$ cat config.mk
export PLATFORM = asap7
export DESIGN_NAME = capture_sequencer
export DESIGN_NICKNAME = d
export VERILOG_FILES = /design/src/rtl/capture_sequencer_pkg.sv /design/src/rtl/capture_sequencer_sample_strobe.sv /design/src/rtl/capture_sequencer.sv
export SDC_FILE = /design/constraint.sdc
export NUM_CORES = 1
export LEC_CHECK = 0
export ABC_AREA = 1
export ABC_CLOCK_PERIOD_IN_PS = 480
export BUFFER_PORTS_ARGS = -buffer_cell BUFx4_ASAP7_75t_R
export CAP_MARGIN = 5
export CORE_UTILIZATION = 40
export CORNER = TC
export CTS_CLUSTER_DIAMETER = 15
export CTS_CLUSTER_SIZE = 14
export DETAILED_ROUTE_END_ITERATION = 8
export GPL_ROUTABILITY_DRIVEN = 0
export PLACE_DENSITY = 0.72
export SLEW_MARGIN = 25
export SYNTH_ARGS = -nofsm -noshare
export SYNTH_HDL_FRONTEND = slang
export SYNTH_SLANG_ARGS = --single-unit
$ cat constraint.sdc
# times in ps, capacitances in fF
create_clock -name i_clk -period 480 [get_ports i_clk]
set_input_delay 48 -clock i_clk [delete_from_list [all_inputs] [get_ports i_clk]]
set_output_delay 48 -clock i_clk [all_outputs]
set_load 2 [all_outputs]
$ cat src/rtl/capture_sequencer_pkg.sv
// ---------------------------------------------------------------------------
// capture_sequencer_pkg
//   Definitions shared by the acquisition sequencer, the task dispatcher and
//   the transmit readout.
//   - FSM state codes of one acquisition run (IDLE/ARMED/POST/DONE)
//   - trig_match(): trigger comparison used on every sample strobe while armed
// ---------------------------------------------------------------------------
package capture_sequencer_pkg;

  // Sequencer state encoding. The numeric values are fixed because the
  // dispatcher and readout decode them directly.
  localparam logic [1:0] ST_IDLE  = 2'd0;
  localparam logic [1:0] ST_ARMED = 2'd1;
  localparam logic [1:0] ST_POST  = 2'd2;
  localparam logic [1:0] ST_DONE  = 2'd3;

  // Widest probe sample the trigger helper accepts. Callers zero-extend
  // their samples to this width. Zero bits in the mask never participate,
  // so the extension does not change the result.
  localparam int unsigned CS_MAX_DATA_W = 64;

  // A sample matches when every channel selected by the mask sits at the
  // level given by the value. An all-zero mask matches any sample.
  function automatic logic trig_match(
    input logic [CS_MAX_DATA_W-1:0] i_sample,
    input logic [CS_MAX_DATA_W-1:0] i_value,
    input logic [CS_MAX_DATA_W-1:0] i_mask
  );
    return (((i_sample ^ i_value) & i_mask) == {CS_MAX_DATA_W{1'b0}});
  endfunction

endpackage

$ cat src/rtl/capture_sequencer_sample_strobe.sv
// ---------------------------------------------------------------------------
// capture_sequencer_sample_strobe
//   Prescaler for the acquisition clock. It counts 0..i_prescale while it is
//   enabled, and it asserts o_strobe in the cycle where the count equals
//   i_prescale. The count then wraps to 0. A prescale of 0 therefore gives a
//   strobe on every enabled cycle.
// Ports
//   i_clk      in   system clock, rising edge
//   i_rst      in   synchronous active-high reset
//   i_clr      in   synchronous clear of the counter (run start)
//   i_en       in   count enable (sequencer armed or capturing post-trigger)
//   i_prescale in   divider setting, already latched by the caller
//   o_strobe   out  one-cycle sample strobe
// ---------------------------------------------------------------------------
module capture_sequencer_sample_strobe #(
  parameter int unsigned PRESCALE_W = 16
) (
  input  logic                  i_clk,
  input  logic                  i_rst,
  input  logic                  i_clr,
  input  logic                  i_en,
  input  logic [PRESCALE_W-1:0] i_prescale,
  output logic                  o_strobe
);

  logic [PRESCALE_W-1:0] r_pcnt;

  // The strobe is decoded from the counter register and is not registered
  // again. The sequencer acts on it in the same cycle, so the first sample
  // is taken exactly prescale+1 cycles after arming.
  assign o_strobe = i_en && (r_pcnt == i_prescale);

  // Prescale counter: clears at run start, wraps after each strobe.
  always_ff @(posedge i_clk) begin
    if (i_rst) begin
      r_pcnt <= {PRESCALE_W{1'b0}};
    end else if (i_clr) begin
      r_pcnt <= {PRESCALE_W{1'b0}};
    end else if (i_en) begin
      if (o_strobe) begin
        r_pcnt <= {PRESCALE_W{1'b0}};
      end else begin
        r_pcnt <= r_pcnt + PRESCALE_W'(1);
      end
    end else begin
      r_pcnt <= r_pcnt;
    end
  end

endmodule

$ cat src/rtl/capture_sequencer.sv
// ---------------------------------------------------------------------------
// capture_sequencer
//   Sequences one acquisition run of the logic analyser.
//   - A rising edge of the dispatcher grant starts a run. The configuration
//     is latched on that edge.
//   - On each prescaler strobe, the current probe sample is written into the
//     circular sample memory. The write port is fully registered, so writes
//     appear one cycle after the strobe.
//   - While armed, each strobed sample is tested against the trigger. The
//     trigger sample is written, followed by post_count further samples.
//   - An abort request or loss of the grant ends the run early.
//   - At the end, rd_start_addr/rd_len describe the valid samples
//     oldest-first, and done_acq pulses for one cycle.
// Ports
//   i_clk            in   system clock, rising edge
//   i_rst            in   synchronous active-high reset
//   i_grant_acq      in   acquisition grant (level, rising edge starts run)
//   o_done_acq       out  one-cycle pulse when a run finishes or aborts
//   i_abort          in   host abort request (level)
//   i_prescale       in   sample every prescale+1 clocks (latched at start)
//   i_post_count     in   samples written after the trigger sample (latched)
//   i_trig_mask      in   channels participating in the trigger (latched)
//   i_trig_value     in   required level of participating channels (latched)
//   i_sample_in      in   probe inputs, already synchronised
//   o_mem_we         out  sample memory write enable
//   o_mem_waddr      out  sample memory write address
//   o_mem_wdata      out  sample memory write data
//   o_busy           out  high from start up to and including done_acq
//   o_triggered      out  trigger seen in current/last run
//   o_aborted        out  last run ended by abort or grant loss
//   o_rd_start_addr  out  address of oldest valid sample (valid from done)
//   o_rd_len         out  number of valid samples, 0..DEPTH (valid from done)
// ---------------------------------------------------------------------------
module capture_sequencer
  import capture_sequencer_pkg::*;
#(
  parameter int unsigned DATA_W     = 8,
  parameter int unsigned ADDR_W     = 10,
  parameter int unsigned PRESCALE_W = 16
) (
  input  logic                  i_clk,
  input  logic                  i_rst,
  input  logic                  i_grant_acq,
  output logic                  o_done_acq,
  input  logic                  i_abort,
  input  logic [PRESCALE_W-1:0] i_prescale,
  input  logic [ADDR_W-1:0]     i_post_count,
  input  logic [DATA_W-1:0]     i_trig_mask,
  input  logic [DATA_W-1:0]     i_trig_value,
  input  logic [DATA_W-1:0]     i_sample_in,
  output logic                  o_mem_we,
  output logic [ADDR_W-1:0]     o_mem_waddr,
  output logic [DATA_W-1:0]     o_mem_wdata,
  output logic                  o_busy,
  output logic                  o_triggered,
  output logic                  o_aborted,
  output logic [ADDR_W-1:0]     o_rd_start_addr,
  output logic [ADDR_W:0]       o_rd_len
);

  // Full memory depth, in the rd_len width so that DEPTH itself fits.
  localparam logic [ADDR_W:0]   DEPTH_LEN = {1'b1, {ADDR_W{1'b0}}};
  localparam logic [ADDR_W-1:0] ADDR_MAX  = {ADDR_W{1'b1}};

  // ---------------- state and latched configuration ----------------
  logic [1:0]            r_state;
  logic                  r_grant_q;
  logic [PRESCALE_W-1:0] r_prescale_l;
  // post_count is only ADDR_W bits wide, so the latched value never exceeds
  // DEPTH-1 and needs no further clamping.
  logic [ADDR_W-1:0]     r_post_l;
  logic [DATA_W-1:0]     r_mask_l;
  logic [DATA_W-1:0]     r_value_l;
  logic [ADDR_W-1:0]     r_waddr;
  logic                  r_wrapped;
  logic [ADDR_W-1:0]     r_postcnt;

  // ---------------- output registers ----------------
  logic                  r_done_acq;
  logic                  r_mem_we;
  logic [ADDR_W-1:0]     r_mem_waddr;
  logic [DATA_W-1:0]     r_mem_wdata;
  logic                  r_busy;
  logic                  r_triggered;
  logic                  r_aborted;
  logic [ADDR_W-1:0]     r_rd_start_addr;
  logic [ADDR_W:0]       r_rd_len;

  // ---------------- combinational wires ----------------
  logic                  w_start;
  logic                  w_running;
  logic                  w_stop_req;
  logic                  w_strobe;
  logic                  w_write;
  logic                  w_match;
  logic [ADDR_W-1:0]     w_waddr_nxt;
  logic                  w_wrapped_nxt;
  logic [1:0]            w_state_nxt;
  logic [ADDR_W-1:0]     w_postcnt_nxt;
  logic                  w_trig_set;
  logic                  w_enter_done;

  // A held grant never restarts a run. Only a fresh rising edge seen in IDLE
  // starts one.
  assign w_start    = (r_state == ST_IDLE) && i_grant_acq && !r_grant_q;
  assign w_running  = (r_state == ST_ARMED) || (r_state == ST_POST);
  assign w_stop_req = w_running && (i_abort || !i_grant_acq);
  // Abort wins over a coincident strobe: that sample is dropped.
  assign w_write    = w_running && w_strobe && !w_stop_req;
  assign w_match    = trig_match(CS_MAX_DATA_W'(i_sample_in),
                                 CS_MAX_DATA_W'(r_value_l),
                                 CS_MAX_DATA_W'(r_mask_l));

  capture_sequencer_sample_strobe #(
    .PRESCALE_W (PRESCALE_W)
  ) u_sample_strobe (
    .i_clk      (i_clk),
    .i_rst      (i_rst),
    .i_clr      (w_start),
    .i_en       (w_running),
    .i_prescale (r_prescale_l),
    .o_strobe   (w_strobe)
  );

  // Write pointer after this cycle. It is also the "address after the last
  // write" used when publishing the readout window.
  always_comb begin
    w_waddr_nxt   = r_waddr;
    w_wrapped_nxt = r_wrapped;
    if (w_write) begin
      w_waddr_nxt   = r_waddr + ADDR_W'(1);
      w_wrapped_nxt = r_wrapped || (r_waddr == ADDR_MAX);
    end else begin
      w_waddr_nxt   = r_waddr;
      w_wrapped_nxt = r_wrapped;
    end
  end

  // Run FSM next state, post-trigger countdown and trigger detection.
  always_comb begin
    w_state_nxt   = r_state;
    w_postcnt_nxt = r_postcnt;
    w_trig_set    = 1'b0;
    case (r_state)
      ST_IDLE: begin
        if (w_start) begin
          w_state_nxt = ST_ARMED;
        end else begin
          w_state_nxt = ST_IDLE;
        end
      end
      ST_ARMED: begin
        if (w_stop_req) begin
          w_state_nxt = ST_DONE;
        end else if (w_write && w_match) begin
          // The trigger sample is written in this cycle. Counting of the
          // post-trigger samples starts with the next strobe.
          w_trig_set    = 1'b1;
          w_postcnt_nxt = r_post_l;
          if (r_post_l == {ADDR_W{1'b0}}) begin
            w_state_nxt = ST_DONE;
          end else begin
            w_state_nxt = ST_POST;
          end
        end else begin
          w_state_nxt = ST_ARMED;
        end
      end
      ST_POST: begin
        if (w_stop_req) begin
          w_state_nxt = ST_DONE;
        end else if (w_write) begin
          w_postcnt_nxt = r_postcnt - ADDR_W'(1);
          // postcnt is never 0 in POST. Testing <=1 stops a corrupted count
          // from running a full extra lap of the memory.
          if (r_postcnt <= ADDR_W'(1)) begin
            w_state_nxt = ST_DONE;
          end else begin
            w_state_nxt = ST_POST;
          end
        end else begin
          w_state_nxt = ST_POST;
        end
      end
      ST_DONE: begin
        w_state_nxt = ST_IDLE;
      end
      default: begin
        w_state_nxt = ST_IDLE;
      end
    endcase
  end

  // Only ARMED and POST can move to DONE, so this is the single-cycle entry.
  assign w_enter_done = (w_state_nxt == ST_DONE) && (r_state != ST_DONE);

  // Sequencer state, latched configuration and write pointer.
  always_ff @(posedge i_clk) begin
    if (i_rst) begin
      r_state      <= ST_IDLE;
      r_grant_q    <= 1'b0;
      r_prescale_l <= {PRESCALE_W{1'b0}};
      r_post_l     <= {ADDR_W{1'b0}};
      r_mask_l     <= {DATA_W{1'b0}};
      r_value_l    <= {DATA_W{1'b0}};
      r_waddr      <= {ADDR_W{1'b0}};
      r_wrapped    <= 1'b0;
      r_postcnt    <= {ADDR_W{1'b0}};
    end else begin
      r_state   <= w_state_nxt;
      r_grant_q <= i_grant_acq;
      if (w_start) begin
        r_prescale_l <= i_prescale;
        r_post_l     <= i_post_count;
        r_mask_l     <= i_trig_mask;
        r_value_l    <= i_trig_value;
        r_waddr      <= {ADDR_W{1'b0}};
        r_wrapped    <= 1'b0;
        r_postcnt    <= {ADDR_W{1'b0}};
      end else begin
        r_waddr   <= w_waddr_nxt;
        r_wrapped <= w_wrapped_nxt;
        r_postcnt <= w_postcnt_nxt;
      end
    end
  end

  // Status flags and run completion pulse.
  always_ff @(posedge i_clk) begin
    if (i_rst) begin
      r_done_acq  <= 1'b0;
      r_busy      <= 1'b0;
      r_triggered <= 1'b0;
      r_aborted   <= 1'b0;
    end else begin
      r_done_acq <= w_enter_done;
      if (w_start) begin
        r_busy      <= 1'b1;
        r_triggered <= 1'b0;
        r_aborted   <= 1'b0;
      end else begin
        // busy stays high through the DONE cycle and falls right after it.
        if (r_state == ST_DONE) begin
          r_busy <= 1'b0;
        end
        if (w_trig_set) begin
          r_triggered <= 1'b1;
        end
        if (w_stop_req) begin
          r_aborted <= 1'b1;
        end
      end
    end
  end

  // Registered sample memory write port: one cycle behind the strobe.
  always_ff @(posedge i_clk) begin
    if (i_rst) begin
      r_mem_we    <= 1'b0;
      r_mem_waddr <= {ADDR_W{1'b0}};
      r_mem_wdata <= {DATA_W{1'b0}};
    end else begin
      r_mem_we <= w_write;
      if (w_write) begin
        r_mem_waddr <= r_waddr;
        r_mem_wdata <= i_sample_in;
      end
    end
  end

  // Readout window, published as the run enters DONE. Once the memory has
  // wrapped, the next slot to write holds the oldest sample and the whole
  // memory is valid.
  always_ff @(posedge i_clk) begin
    if (i_rst) begin
      r_rd_start_addr <= {ADDR_W{1'b0}};
      r_rd_len        <= {(ADDR_W+1){1'b0}};
    end else if (w_enter_done) begin
      if (w_wrapped_nxt) begin
        r_rd_start_addr <= w_waddr_nxt;
        r_rd_len        <= DEPTH_LEN;
      end else begin
        r_rd_start_addr <= {ADDR_W{1'b0}};
        r_rd_len        <= {1'b0, w_waddr_nxt};
      end
    end
  end

  assign o_done_acq      = r_done_acq;
  assign o_mem_we        = r_mem_we;
  assign o_mem_waddr     = r_mem_waddr;
  assign o_mem_wdata     = r_mem_wdata;
  assign o_busy          = r_busy;
  assign o_triggered     = r_triggered;
  assign o_aborted       = r_aborted;
  assign o_rd_start_addr = r_rd_start_addr;
  assign o_rd_len        = r_rd_len;

endmodule

Word level (Yosys, flattened, before mapping) --
Index checks and enable logic that the tools add are counted.
Word-level totals: bits in registers 126, bits of input ports 54, output and inout bits 44, word-level logic and storage cells 80
Operators by class: add/subtract/negate cells 3, $lt $le $gt $ge 1, equal/unequal tests 11, multiplexer cells 23, bitwise gates (word level) 2, reductions and logical operators 21
Operators with widths (count):
- $logic_not 64->1 | 1
- $mux 10 | 6
- $pmux 10 s2 | 1
- $add 16x1->16 const B | 1
- $eq 16x16->1 | 1
- $mux 16 | 1
- $mux 11 | 1
- $add 10x1->10 const B | 1
- $eq 10x10->1 const B | 1
- $le 10x1->1 const B | 1
- $logic_not 10->1 | 1
- $sub 10x1->10 const B | 1
- $mux 1 | 9
- $and 8x8->8 | 1
- $logic_and 1x1->1 | 8
- $mux 2 | 4
- $ne 2x2->1 const B | 4
- $pmux 2 s4 | 1
- $xor 8x8->8 | 1
- $eq 2x2->1 const B | 3
- $reduce_and 5->1 | 1
- $reduce_bool 2->1 | 2
- $logic_not 1->1 | 3
- $logic_or 1x1->1 | 3
- other kinds (4) | 4

Logic depth before layout (Yosys ltp) --
Gate-level depths: netlist of run 1.
depth after elaboration 11, depth in mapped cells 13, depth with buffers taken out 12

Cells and area by module --
A second synthesis of run 1 with hierarchy kept.
Second synthesis, totals: cell total of the unflattened synthesis 772, area total of the unflattened synthesis 96.986 um2
By module, submodules not included:
- capture_sequencer | times used 1, cells each 639, area each 79.301 um2, seq. area each 32.076 um2
- capture_sequencer_sample_strobe | times used 1, cells each 133, area each 17.686 um2, seq. area each 4.666 um2

Worst setup path before layout of run 1 --
Ideal clock, no wire load.
kind flip-flop to flip-flop, start reg r_state[1], end reg r_rd_len[0], in the netlist o_rd_len[0], library setup time 21.5 ps, arrival 349.5 ps, data required time 458.5 ps, path slack 109.0 ps, cell stages (with the launch flop) 12, path buffers 0, clock period less this slack 371.0 ps, cell sequence DFFHQNx1 -> XOR2x2 -> INVx4 -> NOR2x2 -> NAND3x2 -> NOR3x2 -> AOI21x1 -> NAND2x1 -> OAI21x1 -> NOR2x2 -> NAND2x1 -> AOI21x1
Between the ends: word-level cells in the longest chain between the ends 11, elaborated cells on any way between the ends 25, classes of those cells eq/ne: 5; mux: 9; reduce/logical: 11
RTL lines:
- from (decl) | line capture_sequencer.sv:66 | logic [1:0] r_state;
- from (signal assigned) | line capture_sequencer.sv:210 | r_state <= w_state_nxt;
- $eq 2x1->1 / $eq 2x2->1 (equally long branches) | line capture_sequencer.sv:106, capture_sequencer.sv:144
- $logic_or 1x1->1 | line capture_sequencer.sv:106 | assign w_running = (r_state == ST_ARMED) || (r_state == ST_POST);
- $logic_and 1x1->1 (on tied branches) | line capture_sequencer_sample_strobe.sv:31, capture_sequencer.sv:107
- $logic_and 1x1->1 / $logic_not 1->1 (equally long branches) | line capture_sequencer.sv:109 | assign w_write = w_running && w_strobe && !w_stop_req;
- $logic_and 1x1->1 | line capture_sequencer.sv:109
- $logic_and 1x1->1 | line capture_sequencer.sv:155 | end else if (w_write && w_match) begin
- $mux 2 | line capture_sequencer.sv:155
- $mux 2 | line capture_sequencer.sv:153 | if (w_stop_req) begin
- $pmux 2 s4 | line capture_sequencer.sv:144 | case (r_state)
- $eq 2x2->1 | line capture_sequencer.sv:195 | assign w_enter_done = (w_state_nxt == ST_DONE) && (r_state != ST_DONE);
- $logic_and 1x1->1 | line capture_sequencer.sv:195
- to (signal assigned) | line capture_sequencer.sv:277 | r_rd_len <= {(ADDR_W+1){1'b0}};
- to (signal assigned) | line capture_sequencer.sv:284 | r_rd_len <= {1'b0, w_waddr_nxt};
- to (decl) | line capture_sequencer.sv:87 | logic [ADDR_W:0] r_rd_len;
Parallel ways exist; a longest one is shown, timed or not. A chain may end at the register's enable or synchronous reset.

Worst setup path after layout of run 1 --
start reg r_state[1], end reg r_rd_len[8], in the netlist o_rd_len[8]
Same word-level chain as after synthesis.

==> qor.txt, run 1 <==
register area share after synthesis -> 40.5%
Slew HR -> 40.5%
PD cells -> 8880 mW/mm^2
Synth warnings -> 1
asr flop ratio synth -> 0%
worst vdd ir -> 0.00313 V
commonest non-fill, non-tap cells in the layout -> DFFHQNx1 (126), NAND2x1 (108), INVx1 (99)
clk sink count -> 126
final wirelength -> 1720 um
Worst Path Required -> 553 ps
fin cells -> 951
Worst Hold Class -> in2reg
Synth Flop Type -> DFFHQNx1
Synth cell types -> 32
Final Critical Period -> 397 ps
area growth from synthesis to layout -> 22.4%
Initial Util -> 40.7%
clock root buffer -> BUFx4
vias per cell -> 6.36
Post-Syn Instances -> 709
Rows -> 55
slew at the pin closest to its max-slew limit -> 190 ps
DP HPWL -> 1260 um
DRC -> 0
die width -> 17.1 um
global-route wire length before repair -> 2770 um
Clock Skews -> 5.50 ps
vias in the first global route -> 5,763
Reg clk slew, reported paths -> 15 ps
Setup TNS -> 0 ps
Overflow after GRT -> 0
nets@finish -> 882
I/O pins -> 98
core area -> 223 sq um
via count -> 6,050
critical path launch point type -> flop
period utilization -> 82.8%
GRT Overall Usage -> 7.43%
H-tree lvl count -> 4
Die ar. -> 291 sq um
initial DRC count -> 64
Leakage -> 107 nW
CTS buffer count -> 17
fin. max-slew vios -> 0
Antenna diodes -> 0
First-pass DRT Iterations -> 3
placed insts -> 892
antenna-violating nets left -> 0
Critical Path Fanout Max -> 26
max_cap viols -> 0
crit path kind -> reg2reg
Critical Path AT -> 471 ps
Net Count, Synth -> 763
clk buf depth -> 2
largest net degree at the start of global routing -> 75
Mapped Avg Cell Area -> 0.128 sq um
Die Y -> 17.1 um
CTS tree -> done
fmax -> 2520 MHz
CP Capture Type -> flop
fraction of layout cells with a size suffix above 1 -> 40.0%
final setup vio count -> 0
drt wl/cell -> 1.81 um
RSZ-0062 raised after global routing -> no
outcome -> completed
#FFs+latches synth -> 126
post-CTS resize count -> 0
Port Buf Inserts -> 97
Final Hold Violating Endpoints -> 0
Post-Syn Area -> 90.8 sq um
clock latency on the worst-skew pair -> 84 ps
most common cell after layout, fill and taps aside -> DFFHQNx1
==> critical path, stage by stage, from the launching register on <==
cell	delay [ps]
DFFHQNx1	70
XOR2x2	67
INVx4	20
NOR2x2	17
NAND3x2	17
NOR3x2	15
BUFx3	45
AND3x1	52
AND2x2	28
NOR2x1	17
NAND2x1	19
AOI21x1	11
==> where the power goes <==
group / internal (mW) / switching (mW) / leakage [nW]
clock network: 0.313 / 0.131 / 10.9
registers: 0.344 / 0.0164 / 27.9
logic: 0.0894 / 0.0944 / 68.3
total: 0.746 / 0.241 / 107
==> registers in the layout (all words and copies together) (netlist names) <==
name / flops
o_aborted: 1
o_busy: 1
o_done_acq: 1
o_mem_waddr: 10
o_mem_wdata: 8
o_mem_we: 1
o_rd_len: 11
o_rd_start_addr: 10
o_triggered: 1
r_grant_q: 1
r_mask_l: 8
r_post_l: 10
r_postcnt: 10
r_prescale_l: 16
r_state: 2
r_value_l: 8
r_waddr: 10
r_wrapped: 1
u_sample_strobe.r_pcnt: 16
==> cells by family (layout without fill, tap and decap cells) <==
kind of cell | after synthesis | in the layout | synth area share, %
DFF | 126 | 126 | 40.5
buffers and inverters | 134 | 266 | 7.87
xor gates and xnor gates | 30 | 30 | 5.30
and+or+nand+nor | 241 | 241 | 24.8
AOI/OAI and AO/OA | 178 | 178 | 21.5
==> timing repair <==
action                                 in CTS  in global routing
setup buffers                               0                  0
hold buffers                                1                 26
endpoints found under the hold margin       1                 26
==> area by class of cell <==
| class | count | area [sq um] |
|---|---|---|
| Multi-Input combinational cell | 449 | 46.9 |
| Sequential cell | 126 | 36.7 |
| Timing Repair Buffer | 131 | 12.5 |
| Clock inverter | 1 | 0.0729 |
| Fill cell | 1134 | 112 |
| Inverter | 103 | 4.59 |
| Clock buffer | 31 | 7.10 |
| Tap cell | 110 | 3.21 |
==> cell usage after synthesis, types with 3 or more instances <==
master    instances  share of area [%]
DFFHQNx1        126                 40
NAND2x1         108                 10
INVx1           100                4.8
OA21x2           67                7.5
NOR2x1           44                4.2
AOI21x1          35                4.5
OA211x2          34                4.4
AND2x2           30                2.9
AND3x1           26                2.5
BUFx2            26                2.1
AO21x1           21                2.0
XOR2x2           16                2.8
XNOR2x2          14                2.5
OAI21x1           9                1.2
AND4x1            7               0.79
NAND3x1           6                1.1
OR4x1             6               0.67
AOI22x1           5               0.80
BUFx6f            4               0.64
NOR2x2            4               0.64
AO22x1            3               0.43
AOI211x1          3               0.58
==> per-layer routing <==
| layer | global-route usage [%] | wire length, um |
|---|---|---|
| M6 | 0 | 0 |
| M2 | 17.4 | 735 |
| M3 | 14.4 | 818 |
| M7 | 0 | 0 |
| M4 | 2.63 | 110 |
| M5 | 1.92 | 53 |
==> stage by stage <==
step           power (mW)  instance area [sq um]  hold WS, ps  utilization [%]  setup WS, ps
2_1_floorplan       0.519                   90.8         55.4                -           109
3_3_place_gp        0.548                    102         59.6             45.8          94.7
3_5_place_dp        0.549                    102         60.7             45.8          90.6
4_1_cts             0.987                    109        0.657             49.0          86.3
5_1_grt              1.01                    111      0.00154             49.9          68.9
6_report            0.988                    111         4.52             49.9          82.5
==> path summary, 6_finish.rpt <==
path	from	to	slack, ps	cells after the start
worst max-delay path	r_state[1]$_SDFF_PP0_	o_rd_len[8]$_SDFFE_PP0P_	83	11
worst min-delay path	i_post_count[4]	r_post_l[4]$_SDFFE_PP0P_	5	2
worst max register to register	r_state[1]$_SDFF_PP0_	o_rd_len[8]$_SDFFE_PP0P_	83	11
worst min register to register	o_rd_len[10]$_SDFFE_PP0P_	o_rd_len[10]$_SDFFE_PP0P_	60	1
Note: power is estimated with default switching activity, not from simulation.
==> run 2, diff against run 1 <==
ABC_AREA = 0   (was 1)
ABC_CLOCK_PERIOD_IN_PS = 415   (was 480)
clock period = 415 ps   (was 480 ps; I/O delays follow)
==> qor.txt, run 2 <==
critical path launch point type -> flop (unchanged)
Fillers -> 1,017 (was 1,134)
internal power -> 760 uW (was 746 uW)
drt wl/cell -> 1.89 um (was 1.81 um)
die width -> 16.7 um (was 17.1 um)
clk buf depth -> 2 (unchanged)
synth cell count leaders -> DFFHQNx1 (126), OA211x2 (88), INVx1 (63), NAND2x1 (61), AND3x1 (40) (was DFFHQNx1 (126), NAND2x1 (108), INVx1 (100), OA21x2 (67), NOR2x1 (44))
First-pass DRT Iterations -> 4 (was 3)
area growth from synthesis to layout -> 22.9% (was 22.4%)
crit path kind -> reg2reg (unchanged)
initial DRC count -> 201 (was 64)
Antenna diodes -> 0 (unchanged)
Reg clk slew, reported paths -> 14 ps (was 15 ps)
Mapped Avg Cell Area -> 0.135 sq um (was 0.128 sq um)
M3 routed WL -> 800 um (was 818 um)
Routed M2 length -> 726 um (was 735 um)
hold slack final -> 3.01 ps (was 4.52 ps)
clock root buffer -> BUFx4 (unchanged)
most common cell after layout, fill and taps aside -> DFFHQNx1 (unchanged)
register area share after synthesis -> 42.6% (was 40.5%)
Final Critical Period -> 399 ps (was 397 ps)
core area -> 213 sq um (was 223 sq um)
Slew HR -> 29.1% (was 40.5%)
clock latency on the worst-skew pair -> 84 ps (about the same)
Sw Pwr -> 272 uW (was 241 uW)
global-route wire length before repair -> 2660 um (was 2770 um)
period utilization -> 96.2% (was 82.8%)
fraction of layout cells with a size suffix above 1 -> 47.3% (was 40.0%)
hold wc startpoint -> i_rst (was i_post_count[4])
Clk pwr share -> 41.1% (was 44.9%)
Synth warnings -> 1 (unchanged)
area fraction of the dominant cell type after synthesis -> 42.6% (was 40.5%)
Port Buf Inserts -> 97 (unchanged)
H-tree lvl count -> 4 (unchanged)
Overflow after GRT -> 0 (unchanged)
CTS buffer count -> 17 (unchanged)
Post-Syn Area -> 86.3 sq um (was 90.8 sq um)
Leakage -> 105 nW (was 107 nW)
final wirelength -> 1680 um (was 1720 um)
post-CTS resize count -> 0 (unchanged)
Critical Path Fanout Max -> 23 (was 26)
Worst Hold Class -> in2reg (unchanged)
R2R Path Start -> r_state[1]$_SDFF_PP0_ (unchanged)
commonest non-fill, non-tap cells in the layout -> DFFHQNx1 (126), BUFx4 (98), OA211x2 (88) (was DFFHQNx1 (126), NAND2x1 (108), INVx1 (99))
area leader, netlist -> DFFHQNx1 (unchanged)
Post-Syn Instances -> 640 (was 709)
vias in the first global route -> 5,612 (was 5,763)
top cells by area, synth -> DFFHQNx1 (43%), OA211x2 (12%), NAND2x1 (6.2%), AND3x1 (4.1%), AO21x1 (3.3%) (was DFFHQNx1 (40%), NAND2x1 (10%), OA21x2 (7.5%), INVx1 (4.8%), AOI21x1 (4.5%))
Die ar. -> 278 sq um (was 291 sq um)
DP HPWL -> 1210 um (was 1260 um)
CP Capture Type -> flop (unchanged)
via count -> 6,088 (was 6,050)
DRC -> 0 (unchanged)
Initial Util -> 40.4% (was 40.7%)
final setup vio count -> 0 (unchanged)
max_cap viols -> 0 (unchanged)
DR top layer -> M5 (unchanged)
fmax -> 2510 MHz (was 2520 MHz)
Seq pwr share -> 40.3% (was 36.4%)
Worst Path Required -> 484 ps (was 553 ps)
GRT Overall Usage -> 7.34% (was 7.43%)
Clock Skews -> 5.59 ps (was 5.50 ps)
Rows -> 54 (was 55)
count leader, synth -> DFFHQNx1 (unchanged)
R2R cell count -> 7 (was 11)
Final Hold Violating Endpoints -> 0 (unchanged)
Synth Flop Type -> DFFHQNx1 (unchanged)
PD cells -> 9740 mW/mm^2 (was 8880 mW/mm^2)
Setup TNS -> 0 ps (unchanged)
Sw Share -> 26.4% (was 24.4%)
#FFs+latches synth -> 126 (unchanged)
clk sink count -> 126 (unchanged)
worst vdd ir -> 0.00334 V (was 0.00313 V)
Critical Path AT -> 468 ps (was 471 ps)
Net Count, Synth -> 694 (was 763)
CTS tree -> done (unchanged)
RSZ-0062 raised after global routing -> no (unchanged)
hold depth -> 3 (was 2)
asr flop ratio synth -> 0% (unchanged)
I/O pins -> 98 (unchanged)
Die Y -> 16.7 um (was 17.1 um)
outcome -> completed (unchanged)
nets@finish -> 824 (was 882)
largest net degree at the start of global routing -> 95 (was 75)
WL M4 -> 102 um (was 110 um)
Synth cell types -> 33 (was 32)
antenna-violating nets left -> 0 (unchanged)
vias per cell -> 6.83 (was 6.36)
Comb power frac -> 18.6% (about the same)
fin. max-slew vios -> 0 (unchanged)
slew at the pin closest to its max-slew limit -> 227 ps (was 190 ps)
CP Launch Point -> r_state[1]$_SDFF_PP0_ (unchanged)
==> run 2: changes by cell type in the layout (fill, tap and decap cells not counted), sizes merged, moves of 26 or more <==
cell   before  now
AOI21      35    9
INV       104   72
NAND2     108   62
NOR2       48   16
OA21       67   16
OA211      34   88
==> run 2: path summary, 6_finish.rpt <==
path              slack [ps]                               to
setup reg to reg          16  o_rd_start_addr[7]$_SDFFE_PP0P_
hold reg to reg           54           o_aborted$_SDFFE_PP0P_
hold / removal             3            o_done_acq$_SDFF_PP0_
setup / recovery          16  o_rd_start_addr[7]$_SDFFE_PP0P_
==> run 2: cell families (layout without fill, tap and decap cells) <==
logic type / Yosys count / after routing / synth area share, %
buf+inv: 108 / 251 / 7.44
flops: 126 / 126 / 42.6
simple gates: 204 / 204 / 21.7
compound gates: 168 / 168 / 21.9
xor+xnor: 34 / 34 / 6.36
==> run 2: final cells by class <==
type,count,area (sq um),share of cell area [%]
repair buffers,156,14.4,13.6
multi-input cells,406,43.1,40.7
inverters,63,2.77,2.61
well taps,108,3.15,2.97
clock inverters,9,0.802,0.756
clock buffers,23,5.03,4.74
flip-flops and latches,126,36.7,34.7
==> run 2: metal layers <==
metal  vias to the layer above  GRT usage, %
M3                         275          14.0
M1                        2471             -
M2                        3270          17.3
M7                           -             0
M4                          72          2.44
M6                           0             0
M5                           0          2.21
==> run 2: worst max-delay path: stages (launching register included) <==
cell and delay [ps]:
DFFHQNx1 78, XOR2x2 59, AND3x1 49, BUFx3 40
NAND2x2 38, OAI21x1 54, AND4x1 41, AO21x1 20
==> run 2: timing repair <==
item                                   in CTS  in global routing
hold buffers                               48                  0
setup buffers                               0                  0
endpoints found under the hold margin      50                  0
==> run 2: per-stage QoR <==
stage / setup slack (ps) / total power [mW] / utilization [%] / std cells / instance area, sq um
6_report: 15.8 / 1.03 / 49.7 / 891 / 106
5_1_grt: 2.16 / 1.06 / 49.7 / 891 / 106
4_1_cts: 19.0 / 1.04 / 49.7 / 891 / 106
3_5_place_dp: 17.4 / 0.611 / 45.3 / 811 / 96.7
3_3_place_gp: 23.0 / 0.610 / 45.3 / 811 / 96.7
2_1_floorplan: 66.3 / 0.579 / - / 640 / 86.3
==> run 2: power by group through the flow <==
| stage | Sequential (mW) | Combinational [mW] | Clock, mW |
|---|---|---|---|
| after floorplan | 0.423 | 0.157 | 0 |
| after global placement | 0.427 | 0.184 | 0 |
| after detailed placement | 0.427 | 0.184 | 0 |
| after CTS | 0.416 | 0.192 | 0.428 |
| after global routing | 0.417 | 0.201 | 0.440 |
| final | 0.416 | 0.192 | 0.425 |
